**src/rtl/rocket_pkg.sv**
```systemverilog
// Shared definitions for the rocket launcher and the rocket motion controller.
package rocket_pkg;

   typedef enum logic [1:0] {
      ST_IDLE     = 2'd0,
      ST_LOAD     = 2'd1,
      ST_ACTIVE   = 2'd2,
      ST_COOLDOWN = 2'd3
   } rocket_state_t;

   localparam int FIXED_POINT_MULTIPLIER = 64;
   localparam int SCREEN_WIDTH           = 640;
   localparam int SCREEN_HEIGHT          = 480;
   localparam int ROCKET_WIDTH_DEFAULT   = 16;

   // Saturate a 12-bit signed coordinate into the 11-bit signed range.
   function automatic logic signed [10:0] sat11(input logic signed [11:0] v);
      logic signed [10:0] r;
      if (v > 12'sd1023)
         r = 11'sh3FF;
      else if (v < -12'sd1024)
         r = 11'sh400;
      else
         r = v[10:0];
      return r;
   endfunction

endpackage

```
**src/rtl/frame_countdown.sv**
```systemverilog
// Loadable down-counter of frame pulses; done_o flags the pulse that reaches zero.
module frame_countdown #(
   parameter int W = 16
) (
   input  logic         clk,
   input  logic         reset,
   input  logic         load_i,
   input  logic [W-1:0] load_val_i,
   input  logic         dec_i,
   output logic         done_o
);

   logic [W-1:0] cnt_q;

   // Load takes priority, so a pulse coinciding with the load is not counted.
   always_ff @(posedge clk or posedge reset) begin
      if (reset)
         cnt_q <= '0;
      else if (load_i)
         cnt_q <= load_val_i;
      else if (dec_i && (cnt_q != '0))
         cnt_q <= cnt_q - 1'b1;
   end

   // Terminal count: this pulse takes the counter from 1 to 0.
   assign done_o = dec_i && !load_i && (cnt_q == {{(W-1){1'b0}}, 1'b1});

endmodule

```
**src/rtl/single_h_rocket_launcher.sv**
```systemverilog
// Rocket lifecycle owner: fire detection, spawn computation, retirement,
// frame cooldown and ammunition budget.
module single_h_rocket_launcher
   import rocket_pkg::*;
#(
   parameter int ROCKET_SPEED    = 256,
   parameter int SHIP_WIDTH      = 32,
   parameter int ROCKET_WIDTH    = ROCKET_WIDTH_DEFAULT,
   parameter int Y_OFFSET        = 8,
   parameter int COOLDOWN_FRAMES = 8,
   parameter int MAX_AMMO        = 10
) (
   input  logic               clk,
   input  logic               reset,
   input  logic               startOfFrame,
   input  logic               fireRequest,
   input  logic               reloadPulse,
   input  logic signed [10:0] shipTopLeftX,
   input  logic signed [10:0] shipTopLeftY,
   input  logic               shipSideToFace,
   input  logic               reachedBorder,
   input  logic               rocketHit,
   output logic               isActive,
   output logic signed [10:0] initialSpeed,
   output logic signed [10:0] initialX,
   output logic signed [10:0] initialY,
   output logic               launchPulse,
   output logic [3:0]         ammo,
   output logic               ready,
   output logic [1:0]         dbgState
);

   localparam int CD_W = 16;
   localparam logic signed [11:0] SHIP_W_S   = 12'(SHIP_WIDTH);
   localparam logic signed [11:0] ROCKET_W_S = 12'(ROCKET_WIDTH);
   localparam logic signed [11:0] Y_OFF_S    = 12'(Y_OFFSET);
   localparam logic signed [11:0] X_MAX_S    = 12'(SCREEN_WIDTH - 1 - ROCKET_WIDTH - 1);
   localparam logic signed [10:0] SPEED_S    = 11'(ROCKET_SPEED);
   localparam logic [3:0]         AMMO_FULL  = 4'(MAX_AMMO);
   localparam logic [CD_W-1:0]    CD_LOAD    = CD_W'(COOLDOWN_FRAMES);
   localparam bit                 CD_SKIP    = (COOLDOWN_FRAMES == 0);

   rocket_state_t      state_q;
   logic               fire_q;
   logic               active_q;
   logic               launch_q;
   logic [3:0]         ammo_q;
   logic signed [10:0] speed_q;
   logic signed [10:0] x_q;
   logic signed [10:0] y_q;

   logic               fire_edge;
   logic               retire;
   logic               cd_load;
   logic               cd_dec;
   logic               cd_done;
   logic signed [11:0] x_raw;
   logic signed [11:0] x_clamped;
   logic signed [11:0] y_raw;
   logic signed [10:0] spawn_x_d;
   logic signed [10:0] spawn_y_d;
   logic signed [10:0] spawn_speed_d;

   assign fire_edge = fireRequest && !fire_q;
   assign retire    = reachedBorder || rocketHit;
   assign cd_load   = (state_q == ST_ACTIVE) && retire && !CD_SKIP;
   assign cd_dec    = (state_q == ST_COOLDOWN) && startOfFrame;

   // Spawn position and speed from the ship's current pose, in 12-bit signed.
   always_comb begin
      x_raw     = '0;
      x_clamped = '0;
      y_raw     = '0;
      if (shipSideToFace)
         x_raw = {shipTopLeftX[10], shipTopLeftX} - ROCKET_W_S;
      else
         x_raw = {shipTopLeftX[10], shipTopLeftX} + SHIP_W_S;
      if (x_raw < 12'sd0)
         x_clamped = 12'sd0;
      else if (x_raw > X_MAX_S)
         x_clamped = X_MAX_S;
      else
         x_clamped = x_raw;
      y_raw         = {shipTopLeftY[10], shipTopLeftY} + Y_OFF_S;
      spawn_x_d     = sat11(x_clamped);
      spawn_y_d     = sat11(y_raw);
      spawn_speed_d = shipSideToFace ? -SPEED_S : SPEED_S;
   end

   frame_countdown #(.W(CD_W)) u_cooldown (
      .clk        (clk),
      .reset      (reset),
      .load_i     (cd_load),
      .load_val_i (CD_LOAD),
      .dec_i      (cd_dec),
      .done_o     (cd_done)
   );

   // Lifecycle FSM with registered launch outputs and ammo bookkeeping.
   always_ff @(posedge clk or posedge reset) begin
      if (reset) begin
         state_q  <= ST_IDLE;
         fire_q   <= 1'b0;
         active_q <= 1'b0;
         launch_q <= 1'b0;
         ammo_q   <= AMMO_FULL;
         speed_q  <= '0;
         x_q      <= '0;
         y_q      <= '0;
      end else begin
         fire_q   <= fireRequest;
         launch_q <= 1'b0;
         if (reloadPulse)
            ammo_q <= AMMO_FULL;
         case (state_q)
            ST_IDLE: begin
               if (fire_edge && (ammo_q != 4'd0))
                  state_q <= ST_LOAD;
            end
            ST_LOAD: begin
               speed_q  <= spawn_speed_d;
               x_q      <= spawn_x_d;
               y_q      <= spawn_y_d;
               ammo_q   <= reloadPulse ? (AMMO_FULL - 4'd1) : (ammo_q - 4'd1);
               launch_q <= 1'b1;
               active_q <= 1'b1;
               state_q  <= ST_ACTIVE;
            end
            ST_ACTIVE: begin
               if (retire) begin
                  active_q <= 1'b0;
                  state_q  <= CD_SKIP ? ST_IDLE : ST_COOLDOWN;
               end
            end
            ST_COOLDOWN: begin
               if (cd_done)
                  state_q <= ST_IDLE;
            end
            default: state_q <= ST_IDLE;
         endcase
      end
   end

   assign isActive     = active_q;
   assign launchPulse  = launch_q;
   assign initialSpeed = speed_q;
   assign initialX     = x_q;
   assign initialY     = y_q;
   assign ammo         = ammo_q;
   assign ready        = (state_q == ST_IDLE) && (ammo_q != 4'd0);
   assign dbgState     = state_q;

endmodule

```
**config.mk**
```make
export PLATFORM = ihp-sg13g2
export DESIGN_NAME = single_h_rocket_launcher
export DESIGN_NICKNAME = d
export VERILOG_FILES = /design/src/rtl/rocket_pkg.sv /design/src/rtl/frame_countdown.sv /design/src/rtl/single_h_rocket_launcher.sv
export SDC_FILE = /design/constraint.sdc
export NUM_CORES = 1
export LEC_CHECK = 0
export BUFFER_PORTS_ARGS = -buffer_cell sg13g2_buf_4
export CORE_ASPECT_RATIO = 1.5
export CORE_MARGIN = 24
export CORE_UTILIZATION = 40
export DETAILED_ROUTE_END_ITERATION = 8
export PLACE_DENSITY = 0.77
export REMOVE_ABC_BUFFERS = 1
export SYNTH_ARGS = -nofsm -noshare
export SYNTH_HDL_FRONTEND = slang
export SYNTH_SLANG_ARGS = --single-unit
```
**constraint.sdc**
```tcl
create_clock -name clk -period 1.2 [get_ports clk]
set_input_delay 0.12 -clock clk [delete_from_list [all_inputs] [get_ports clk]]
set_output_delay 0.12 -clock clk [all_outputs]
set_load 0.02 [all_outputs]
```
=== After elaboration in Yosys (flattened, before gate mapping) ===
Index checks and enable logic that the tools add are counted.

* Logic and storage cells: 66
* Register bits after elaboration: 58
* Output and inout port bits: 42

* Equality and inequality tests: 7
* $add $sub $neg: 5
* Reductions and logical operators: 19
* Magnitude comparators: 6
* Mux-type cells: 20

{| class="wikitable"
|+ Operators with widths
! operator !! count
|-
| $mux 11 || 5
|-
| $gt 12x11->1 const B || 3
|-
| $mux 12 || 3
|-
| $mux 16 || 2
|-
| $lt 12x11->1 const B || 2
|-
| $eq 16x1->1 const B || 1
|-
| $reduce_bool 16->1 || 1
|-
| $sub 16x1->16 const B || 1
|-
| $add 11x5->12 const B || 1
|-
| $add 11x7->12 const B || 1
|-
| $lt 12x1->1 const B || 1
|-
| $mux 4 || 3
|-
| $sub 11x6->12 const B || 1
|-
| $logic_and 1x1->1 || 8
|-
| $pmux 2 s4 || 1
|-
| $mux 2 || 3
|-
| $ne 2x2->1 const B || 3
|-
| $reduce_bool 2->1 || 3
|-
| $eq 2x2->1 const B || 2
|-
| $reduce_bool 4->1 || 1
|-
| $sub 4x1->4 const B || 1
|-
| $reduce_and 3->1 || 1
|-
| $eq 2x1->1 const B || 1
|-
| $logic_not 1->1 || 2
|-
| 5 further kinds || 6
|}

=== Logic depth before layout (Yosys ltp) ===
Gate-level depths: netlist of the first run.

* Depth in word-level cells: 8
* Mapped depth: 7

=== By module ===
From an unflattened synthesis of the first run, not the netlist that was laid out.

* Cells, all modules: 305
* Area, all modules: 4,856.5 um^2

{| class="wikitable"
|+ By module, submodules not included
! module !! instances !! area an instance (um^2) !! cells each
|-
| single_h_rocket_launcher || 1 || 3,105.7 || 194
|-
| frame_countdown || 1 || 1,750.8 || 111
|}

=== Worst setup path before layout of the first run ===
OpenSTA, ideal clock, no wires.

* Path type: register to register
* Start point: register state_q[0], in the netlist dbgState[0]
* End point: register u_cooldown.cnt_q[14]
* Arrival: 1,077 ps
* Cell stages (with the launch flop): 7
* Setup slack: -1 ps
* Period minus slack after synthesis: 1,201 ps
* Cells stage by stage: dfrbpq_1 nand3_1 nor4_2 nand3b_1 nor4_1 xnor2_1 nor2_1

* Longest elaborated chain between the ends: 4

{| class="wikitable"
|+ Ends and longest elaborated chain
! what !! RTL line !! source
|-
| start: declaration || single_h_rocket_launcher.sv:43 || <nowiki>rocket_state_t state_q;</nowiki>
|-
| start signal: assignment || single_h_rocket_launcher.sv:132 || <nowiki>state_q <= CD_SKIP ? ST_IDLE : ST_COOLDOWN;</nowiki>
|-
| $eq 2x2->1 || single_h_rocket_launcher.sv:67 || <nowiki>assign cd_dec = (state_q == ST_COOLDOWN) && startOfFrame;</nowiki>
|-
| $logic_and 1x1->1 || single_h_rocket_launcher.sv:67 ||
|-
| $logic_and 1x1->1 || frame_countdown.sv:21 || <nowiki>else if (dec_i && (cnt_q != '0))</nowiki>
|-
| $reduce_bool 2->1 (no source line) || - ||
|-
| end signal: assignment || frame_countdown.sv:20 || <nowiki>cnt_q <= load_val_i;</nowiki>
|-
| end signal: assignment || frame_countdown.sv:22 || <nowiki>cnt_q <= cnt_q - 1'b1;</nowiki>
|-
| end: declaration || frame_countdown.sv:13 || <nowiki>logic [W-1:0] cnt_q;</nowiki>
|}

Several ways; a longest one is shown, not always the timed one.
A chain may end at the register's enable or synchronous reset.

=== Worst setup path in the final report of the first run ===
* Start point: register u_cooldown.cnt_q[1]
* End point: register u_cooldown.cnt_q[13]

* Longest elaborated chain between the ends: 3

{| class="wikitable"
|+ Ends and longest elaborated chain
! what !! RTL line
|-
| $sub 16x1->16 / $reduce_bool 16->1 (equally long branches) || frame_countdown.sv:22, frame_countdown.sv:21
|-
| $mux 16 / $logic_and 1x1->1 (equally long branches) || frame_countdown.sv:21
|-
| $mux 16 / $reduce_bool 2->1 (equally long branches) || -
|}

Several ways; a longest one is shown, not always the timed one. The select of a mux whose other input is x is not followed.

==> results of run 1 <==
## report_power, final
group          switching (mW)  internal, mW  total, mW
clock                   0.325         0.275      0.601
sequential              0.185          2.81       3.00
combinational           0.779         0.798       1.58
## cells by family (layout without fill, tap and decap cells)
kind of cell / Yosys count / in the layout / synth area share
simple gates: 109 / 109 / 0.223
compound gates: 55 / 55 / 0.123
flops: 48 / 48 / 0.523
buf+inv: 40 / 149 / 0.0553
xor+xnor: 19 / 19 / 0.0614
mux: 3 / 3 / 0.0121
other cells: 1 / 9 / 0.00162
## repair_timing
item | 4_1_cts | 5_1_grt
setup buffers | 5 | 9
gates resized for setup | 2 | 14
pin swaps | 3 | 10
endpoints found under the setup margin | 8 | 22
cloned | 0 | 0
hold buffers | 1 | 0
endpoints found under the hold margin | 1 | 0
## through the flow
step	power [mW]	instance area (µm²)	setup slack (ns)
final	5.17	5980	-0.0431
after global placement	4.54	5660	-0.0162
after floorplan	3.73	4430	-0.387
after CTS	5.19	5860	-0.0109
after global routing	5.45	5980	-0.129
after detailed placement	4.57	5660	-0.0497
## layout make-up
| type | count | area share |
|---|---|---|
| tie cells | 9 | 0.0109 |
| flip-flops and latches | 48 | 0.395 |
| multi-input cells | 186 | 0.323 |
| repair buffers | 117 | 0.228 |
| inverters | 23 | 0.0209 |
| clock buffers | 9 | 0.0219 |
## critical path: cells and delay by family, from the launching register on
kind / cells / cell delay [ns]
simple gates: 5 / 0.69
flops: 1 / 0.19
buf+inv: 1 / 0.13
xor+xnor: 1 / 0.12
## metal layers
metal   track usage  vias to the layer above  routed length (µm)  share of wire
Metal1            -                     1188                   -              -
Metal4            0                        2                 126          0.013
Metal2        0.148                      973                5550           0.57
Metal3       0.0857                       35                4130           0.42
Metal5            0                        -                   4        0.00041
## final timing paths
check / startpoint / endpoint / slack, ns
worst max register to register: u_cooldown.cnt_q[1] / u_cooldown.cnt_q[13] / -0.04
worst max-delay path: u_cooldown.cnt_q[1] / u_cooldown.cnt_q[13] / -0.04
worst min-delay path: reloadPulse / ammo[2] / 0.03
worst min register to register: initialY[6] / initialY[6] / 0.30
max in group asynchronous: reset / initialY[6] / 0.63
min in group asynchronous: reset / u_cooldown.cnt_q[11] / 0.22
## placed cells by master, fill, tap and decap left out, drive strengths merged, types with 8 or more instances in the layout
cell type	count
a21oi	11
a22oi	17
and2	8
buf	125
dfrbpq	48
inv	23
nand2	24
nand3	9
nor2	26
nor2b	9
o21ai	21
tielo	9
xnor2	12
## registers in the layout (all words and copies together) (netlist names)
signal / flops
initialY: 11
launchPulse: 1
dbgState: 2
isActive: 1
ammo: 4
u_cooldown.cnt_q: 16
initialSpeed: 2
initialX: 10
fire_q: 1
==> metrics.log, run 1 <==
INFO  metric final_hold_viol_count = 0
INFO  metric ant_nets = 0
INFO  metric clock_skew = around 0.0047 ns
INFO  metric finalCritPeriodShare = 1.04
INFO  metric hold_path_class = primary input to flip-flop
INFO  metric netlist_top_cells_area = dfrbpq_1, o21ai_1, nor2_1, a22oi_1, nand2_1
INFO  metric timing.critical_path.slowest_stage_cell = or4_1
INFO  metric worst_slack = -0.0431 ns
INFO  metric first_pass_grt_wire_length = about 15000 µm
INFO  metric report.final.slew_viol_count = 0
INFO  metric clk_pin_slew_worst_paths = about 0.050 ns
INFO  metric grt_pass1_vias = around 2300
INFO  metric share_of_final_layout_standard_cells_stronger_than_drive_strength_1 = 0.265
INFO  metric dp_hpwl = between 7000 and 8000 µm
INFO  metric root_buffer_selected_by_cts = buf_4
INFO  metric timing.critical_path.from_type = flip-flop
INFO  metric final_nets = between 400 and 500
INFO  metric clock-sinks = 48
INFO  metric reg2reg_depth = 7
INFO  metric worst_pin_slew = 0.211 ns
INFO  metric gr-total-overflow = 0
INFO  metric final.min_clock_period = between 1 and 1.5 ns
INFO  metric synthMostInstantiatedCell = dfrbpq_1
INFO  metric total_global_route_track_usage = 0.0567
INFO  metric critical_path_peak_fanout = 3
INFO  metric route.vias.total = about 2200
INFO  metric finalSetupViolCount = 6
INFO  metric cts_tree = built
INFO  metric yosys_warnings = 1
INFO  metric layout.filler_cells = between 600 and 700
INFO  metric placed_insts = 368
INFO  metric crit_path_end_kind = flip-flop
INFO  metric synth_common_cells = dfrbpq_1, nor2_1, nand2_1, inv_1, o21ai_1
INFO  metric maxSlewHeadroom = 0.916
INFO  metric power_density = between 800 and 900 mW/mm²
INFO  metric max_freq = between 800 and 900 MHz
INFO  metric critPathKind = flip-flop to flip-flop
INFO  metric number_of_well_taps = 0
INFO  metric run_status = finished, violations left
INFO  metric syn_area_per_cell = approximately 16 µm²
INFO  metric leakage = about 330 nW
INFO  metric die-height = ~180 µm
INFO  metric final_cell_count_no_fill = 392
INFO  metric critical_path_required = approximately 1.3 ns
INFO  metric fp-row-count = 33
INFO  metric critical_path.max_stage_delay = roughly 0.23 ns
INFO  metric multi_input_comb_area = 0.00193 mm²
INFO  metric min_delay_path_depth = 2
INFO  metric ys_seq_elements = 48
INFO  metric netlist-cell-type-count = 29
INFO  metric post_synth_top_area_cell = dfrbpq_1
INFO  metric hold-worst-slack = ~0.032 ns
INFO  metric die_area = 0.0239 mm²
INFO  metric drcViolationCount = 0
INFO  metric crit_arrival = between 1 and 1.5 ns
INFO  metric placeable_core_area = roughly 0.011 mm²
INFO  metric drt_first_pass_iters = 4
INFO  metric io_buffer_count = between 60 and 70
INFO  metric cts_max_path_buffers = 2
INFO  metric totalNegativeSetupSlack = -0.145 ns
INFO  metric cp_cell_sequence = or4_1 -> nor4_2 -> nand3b_1 -> buf_2 -> nor3_2 -> xnor2_1 -> nor2_1
INFO  metric clk_latency = approximately 0.23 ns
INFO  metric synth_seq_area_share = 0.523
INFO  metric synthFlopType = dfrbpq_1
INFO  metric rsz0062_at_grt = yes
INFO  metric finalWeightedCongestion = approximately 0.52
INFO  metric post_synth_instance_area = between 0.004 and 0.005 mm²
INFO  metric route.detailed.vias_per_inst = approximately 5.6
INFO  metric number_of_violations_of_the_max_capacitance_limit = 0
INFO  metric synthCells = ~280
INFO  metric vdd.ir_drop.worst = 5.53 mV
INFO  metric grt_max_degree = 9
INFO  metric final_core_util = 0.555
INFO  metric layout-area-overhead-vs-synth = 33.0%
INFO  metric floorplan.initialDensity = 0.417
INFO  metric io_pins = around 70
INFO  metric drt_iter0_drc = 91
INFO  metric post-synth-top-area-fraction = 0.523
INFO  metric seqCellArea = roughly 0.0024 mm²
INFO  metric antenna_found_initial = 0
INFO  metric htree_levels = 3
INFO  metric numCtsBuffers = 9
INFO  metric post_drt_wl_per_cell = approximately 25 µm
INFO  metric fp.dieW = 135 µm
INFO  metric drv_fanout = 0
INFO  metric antennaDiodeCount = 0
INFO  metric violated_checks = setup timing
INFO  metric postRouteWirelength = between 9000 and 10000 µm
(Power assumes the default switching activity.)
==> run 2: changes to the inputs <==
--- a/config.mk
+++ b/config.mk
@@ -5,6 +5,7 @@
 export SDC_FILE = /design/constraint.sdc
 export NUM_CORES = 1
 export LEC_CHECK = 0
+export ABC_AREA = 1
 export BUFFER_PORTS_ARGS = -buffer_cell sg13g2_buf_4
 export CORE_ASPECT_RATIO = 1.5
 export CORE_MARGIN = 24
==> metrics.log, run 2 <==
INFO  metric drcViolationCount = 0
INFO  metric leakage = ~350 nW
INFO  metric final.min_clock_period = roughly 1.2 ns
INFO  metric io_buffer_count = 62
INFO  metric postRouteWirelength = 10100 µm
INFO  metric cp_top_family = simple AND/OR/NAND/NOR gates
INFO  metric root_buffer_selected_by_cts = buf_4
INFO  metric crit_path_end_kind = flip-flop
INFO  metric route.vias.total = ~2400
INFO  metric violated_checks = setup timing
INFO  metric yosys_warnings = 1
INFO  metric totalNegativeSetupSlack = -0.0480 ns
INFO  metric multi_input_comb_area = approximately 0.002 mm²
INFO  metric cp.buffers_inverters = 1
INFO  metric fp-row-count = 34
INFO  metric synthCells = 325
INFO  metric synth_compound_area_frac = 0.119
INFO  metric final_cell_area = 0.00621 mm²
INFO  metric clk_pin_slew_worst_paths = 0.05 ns
INFO  metric die_area = about 0.025 mm²
INFO  metric io_pins = between 70 and 80
INFO  metric final_nets = ~480
INFO  metric critical_path_required = between 1 and 1.5 ns
INFO  metric dp_hpwl = between 8000 and 9000 µm
INFO  metric finalCritPeriodShare = 1.01
INFO  metric synth_comb_area_leader = simple AND/OR/NAND/NOR gates
INFO  metric netlist-cell-type-count = 27
INFO  metric number_of_well_taps = 0
INFO  metric numCtsBuffers = 9
INFO  metric syn_area_per_cell = between 10 and 15 µm²
INFO  metric seq_power_share = 0.518
INFO  metric antennaDiodeCount = 0
INFO  metric layout-area-overhead-vs-synth = 33.3%
INFO  metric xor_xnor_share_of_the_synthesized_area = 0.0311
INFO  metric critPathKind = flip-flop to flip-flop
INFO  metric maxSlewHeadroom = 0.888
INFO  metric run_status = finished, violations left
INFO  metric combPwrFrac = 0.387
INFO  metric timing.critical_path.slowest_stage_cell = dfrbpq_2
INFO  metric placed_cell_area = between 0.005 and 0.006 mm²
INFO  metric synth_common_cells = nand2_1, inv_1, dfrbpq_1, o21ai_1
INFO  metric swShare = 0.302
INFO  metric hold_path_class = primary input to flip-flop
INFO  metric clock-sinks = 48
INFO  metric post-synth-top-area-fraction = 0.505
INFO  metric route.detailed.vias_per_inst = between 5 and 6
INFO  metric die-height = around 180 µm
INFO  metric switching_power = 1.92 mW
INFO  metric largest_reg_flops = 16
INFO  metric critical_path.max_stage_delay = around 0.19 ns
INFO  metric placeable_core_area = approximately 0.011 mm²
INFO  metric cp_cell_sequence = nor2_2 -> nand4_1 -> nor2_2 -> nand2_2 -> nor2b_2 -> a21oi_2 -> buf_4 -> o21ai_1 -> a21oi_2
INFO  metric hold-worst-slack = ~0.029 ns
INFO  metric share_of_final_layout_standard_cells_stronger_than_drive_strength_1 = 0.247
INFO  metric max_freq = slightly above 800 MHz
INFO  metric metal2_length = 5750 µm
INFO  metric synth_seq_area_share = 0.505
INFO  metric number_of_violations_of_the_max_capacitance_limit = 0
INFO  metric regMostFlops = u_cooldown.cnt_q
INFO  metric placed_insts = approximately 430
INFO  metric synthMostInstantiatedCell = nand2_1
INFO  metric post_synth_instance_area = between 0.004 and 0.005 mm²
INFO  metric fp.dieW = 136 µm
INFO  metric top_library_cells_by_usage_in_the_layout_fill_and_taps_aside = buf_4, nand2_1, inv_1
INFO  metric first_pass_grt_wire_length = 15800 µm
INFO  metric cts_tree = built
INFO  metric post_synth_top_area_cell = dfrbpq_1
INFO  metric clock_power_share = 0.095
INFO  metric htree_levels = 3
INFO  metric vdd.ir_drop.worst = around 15 mV
INFO  metric drt_first_pass_iters = 4
INFO  metric ys_seq_elements = 48
INFO  metric final_hold_viol_count = 0
INFO  metric clock_skew = 0.00544 ns
INFO  metric grt_pass1_vias = roughly 2400
INFO  metric rsz0062_at_grt = yes
INFO  metric cts_max_path_buffers = 2
INFO  metric netlist_top_cells_area = dfrbpq_1, nand2_1, inv_1, o21ai_1, a21oi_1
INFO  metric yosys.area_share.simple = 0.255
INFO  metric drt_iter0_drc = about 160
INFO  metric total_global_route_track_usage = 0.0576
INFO  metric worst_pin_slew = 0.281 ns
INFO  metric antenna_found_initial = 0
INFO  metric report.final.slew_viol_count = 0
INFO  metric gr-total-overflow = 0
INFO  metric synthFlopType = dfrbpq_1
INFO  metric floorplan.initialDensity = 0.413
INFO  metric layout.filler_cells = 639
INFO  metric portion_of_netlist_area_occupied_by_mux_cells = 0
INFO  metric topRoutingLayerUsed = Metal4
INFO  metric grt_max_degree = 9
INFO  metric finalWeightedCongestion = 0.534
INFO  metric critical_path_peak_fanout = 7
INFO  metric power_density = 1020 mW/mm²
INFO  metric metal4_wirelength = 444 µm
INFO  metric cell_internal_pwr = between 4 and 5 mW
INFO  metric drv_fanout = 0
INFO  metric routed-wl-metal3 = around 3900 µm
INFO  metric seqCellArea = 0.00236 mm²
INFO  metric worst_slack = -0.0151 ns
INFO  metric crit_arrival = 1.32 ns
INFO  metric post_drt_wl_per_cell = roughly 22 µm
INFO  metric timing.critical_path.from_type = flip-flop
INFO  metric ant_nets = 0
INFO  metric finalSetupViolCount = 5
INFO  metric final_cell_count_no_fill = 450
INFO  metric clk_latency = ~0.23 ns
INFO  metric layout.cells.most_common = buf_4
run 2: through the flow:
stage / total power, mW / utilization / worst slack, ns
after floorplan: 4.47 / - / -0.341
after detailed placement: 5.60 / 0.518 / -0.0687
after global placement: 5.55 / 0.518 / -0.00830
final: 6.34 / 0.550 / -0.0151
after CTS: 6.27 / 0.542 / -0.0104
after global routing: 6.73 / 0.550 / -0.141
run 2: cell type report:
class | instances | share of cell area
tie | 9 | 0.0105
inverter | 53 | 0.0464
multi-input combinational | 208 | 0.316
sequential | 48 | 0.380
timing repair buffer | 123 | 0.226
clock buffer | 9 | 0.0210
run 2: per-layer routing:
metal | global-route usage | vias to the layer above
Metal3 | 0.0802 | 72
Metal2 | 0.157 | 1041
Metal1 | - | 1325
Metal4 | 0 | 0
Metal5 | 0 | -
run 2: repair_timing:
action / in CTS / in global routing
setup buffers: 14 / 3
pin swaps: 11 / 14
gates resized for setup: 6 / 17
endpoints found under the setup margin: 6 / 18
endpoints found under the hold margin: 1 / 0
hold buffers: 1 / 0
run 2: cells by family (layout without fill, tap and decap cells):
group	after synthesis	in the layout
buffers and inverters	68	185
and+or+nand+nor	141	141
xor gates and xnor gates	10	10
AOI/OAI and AO/OA	57	57
other	1	9
DFF	48	48
run 2: power by group through the flow:
stage,Combinational (mW),Sequential [mW],Clock [mW]
6_report,2.46,3.29,0.601
5_1_grt,2.72,3.34,0.676
4_1_cts,2.36,3.29,0.622
3_5_place_dp,2.29,3.31,0
3_3_place_gp,2.25,3.30,0
2_1_floorplan,0.987,3.48,0
run 2: path summary, 6_finish.rpt:
kind / start / to / slack (ns) / depth (start not counted)
hold reg to reg: u_cooldown.cnt_q[15] / u_cooldown.cnt_q[15] / 0.28 / 2
min in group asynchronous: reset / u_cooldown.cnt_q[7] / 0.24 / 2
hold / removal: reloadPulse / ammo[2] / 0.03 / 2
max in group asynchronous: reset / initialX[9] / 0.64 / 4
setup reg to reg: u_cooldown.cnt_q[1] / u_cooldown.cnt_q[13] / -0.02 / 9
setup / recovery: u_cooldown.cnt_q[1] / u_cooldown.cnt_q[13] / -0.02 / 9
run 2: worst register-to-register path, stage by stage, from the launching register on:
cell	delay (ns)
dfrbpq_2	0.19
nor2_2	0.06
nand4_1	0.16
nor2_2	0.10
nand2_2	0.06
nor2b_2	0.11
a21oi_2	0.13
buf_4	0.12
o21ai_1	0.11
a21oi_2	0.05
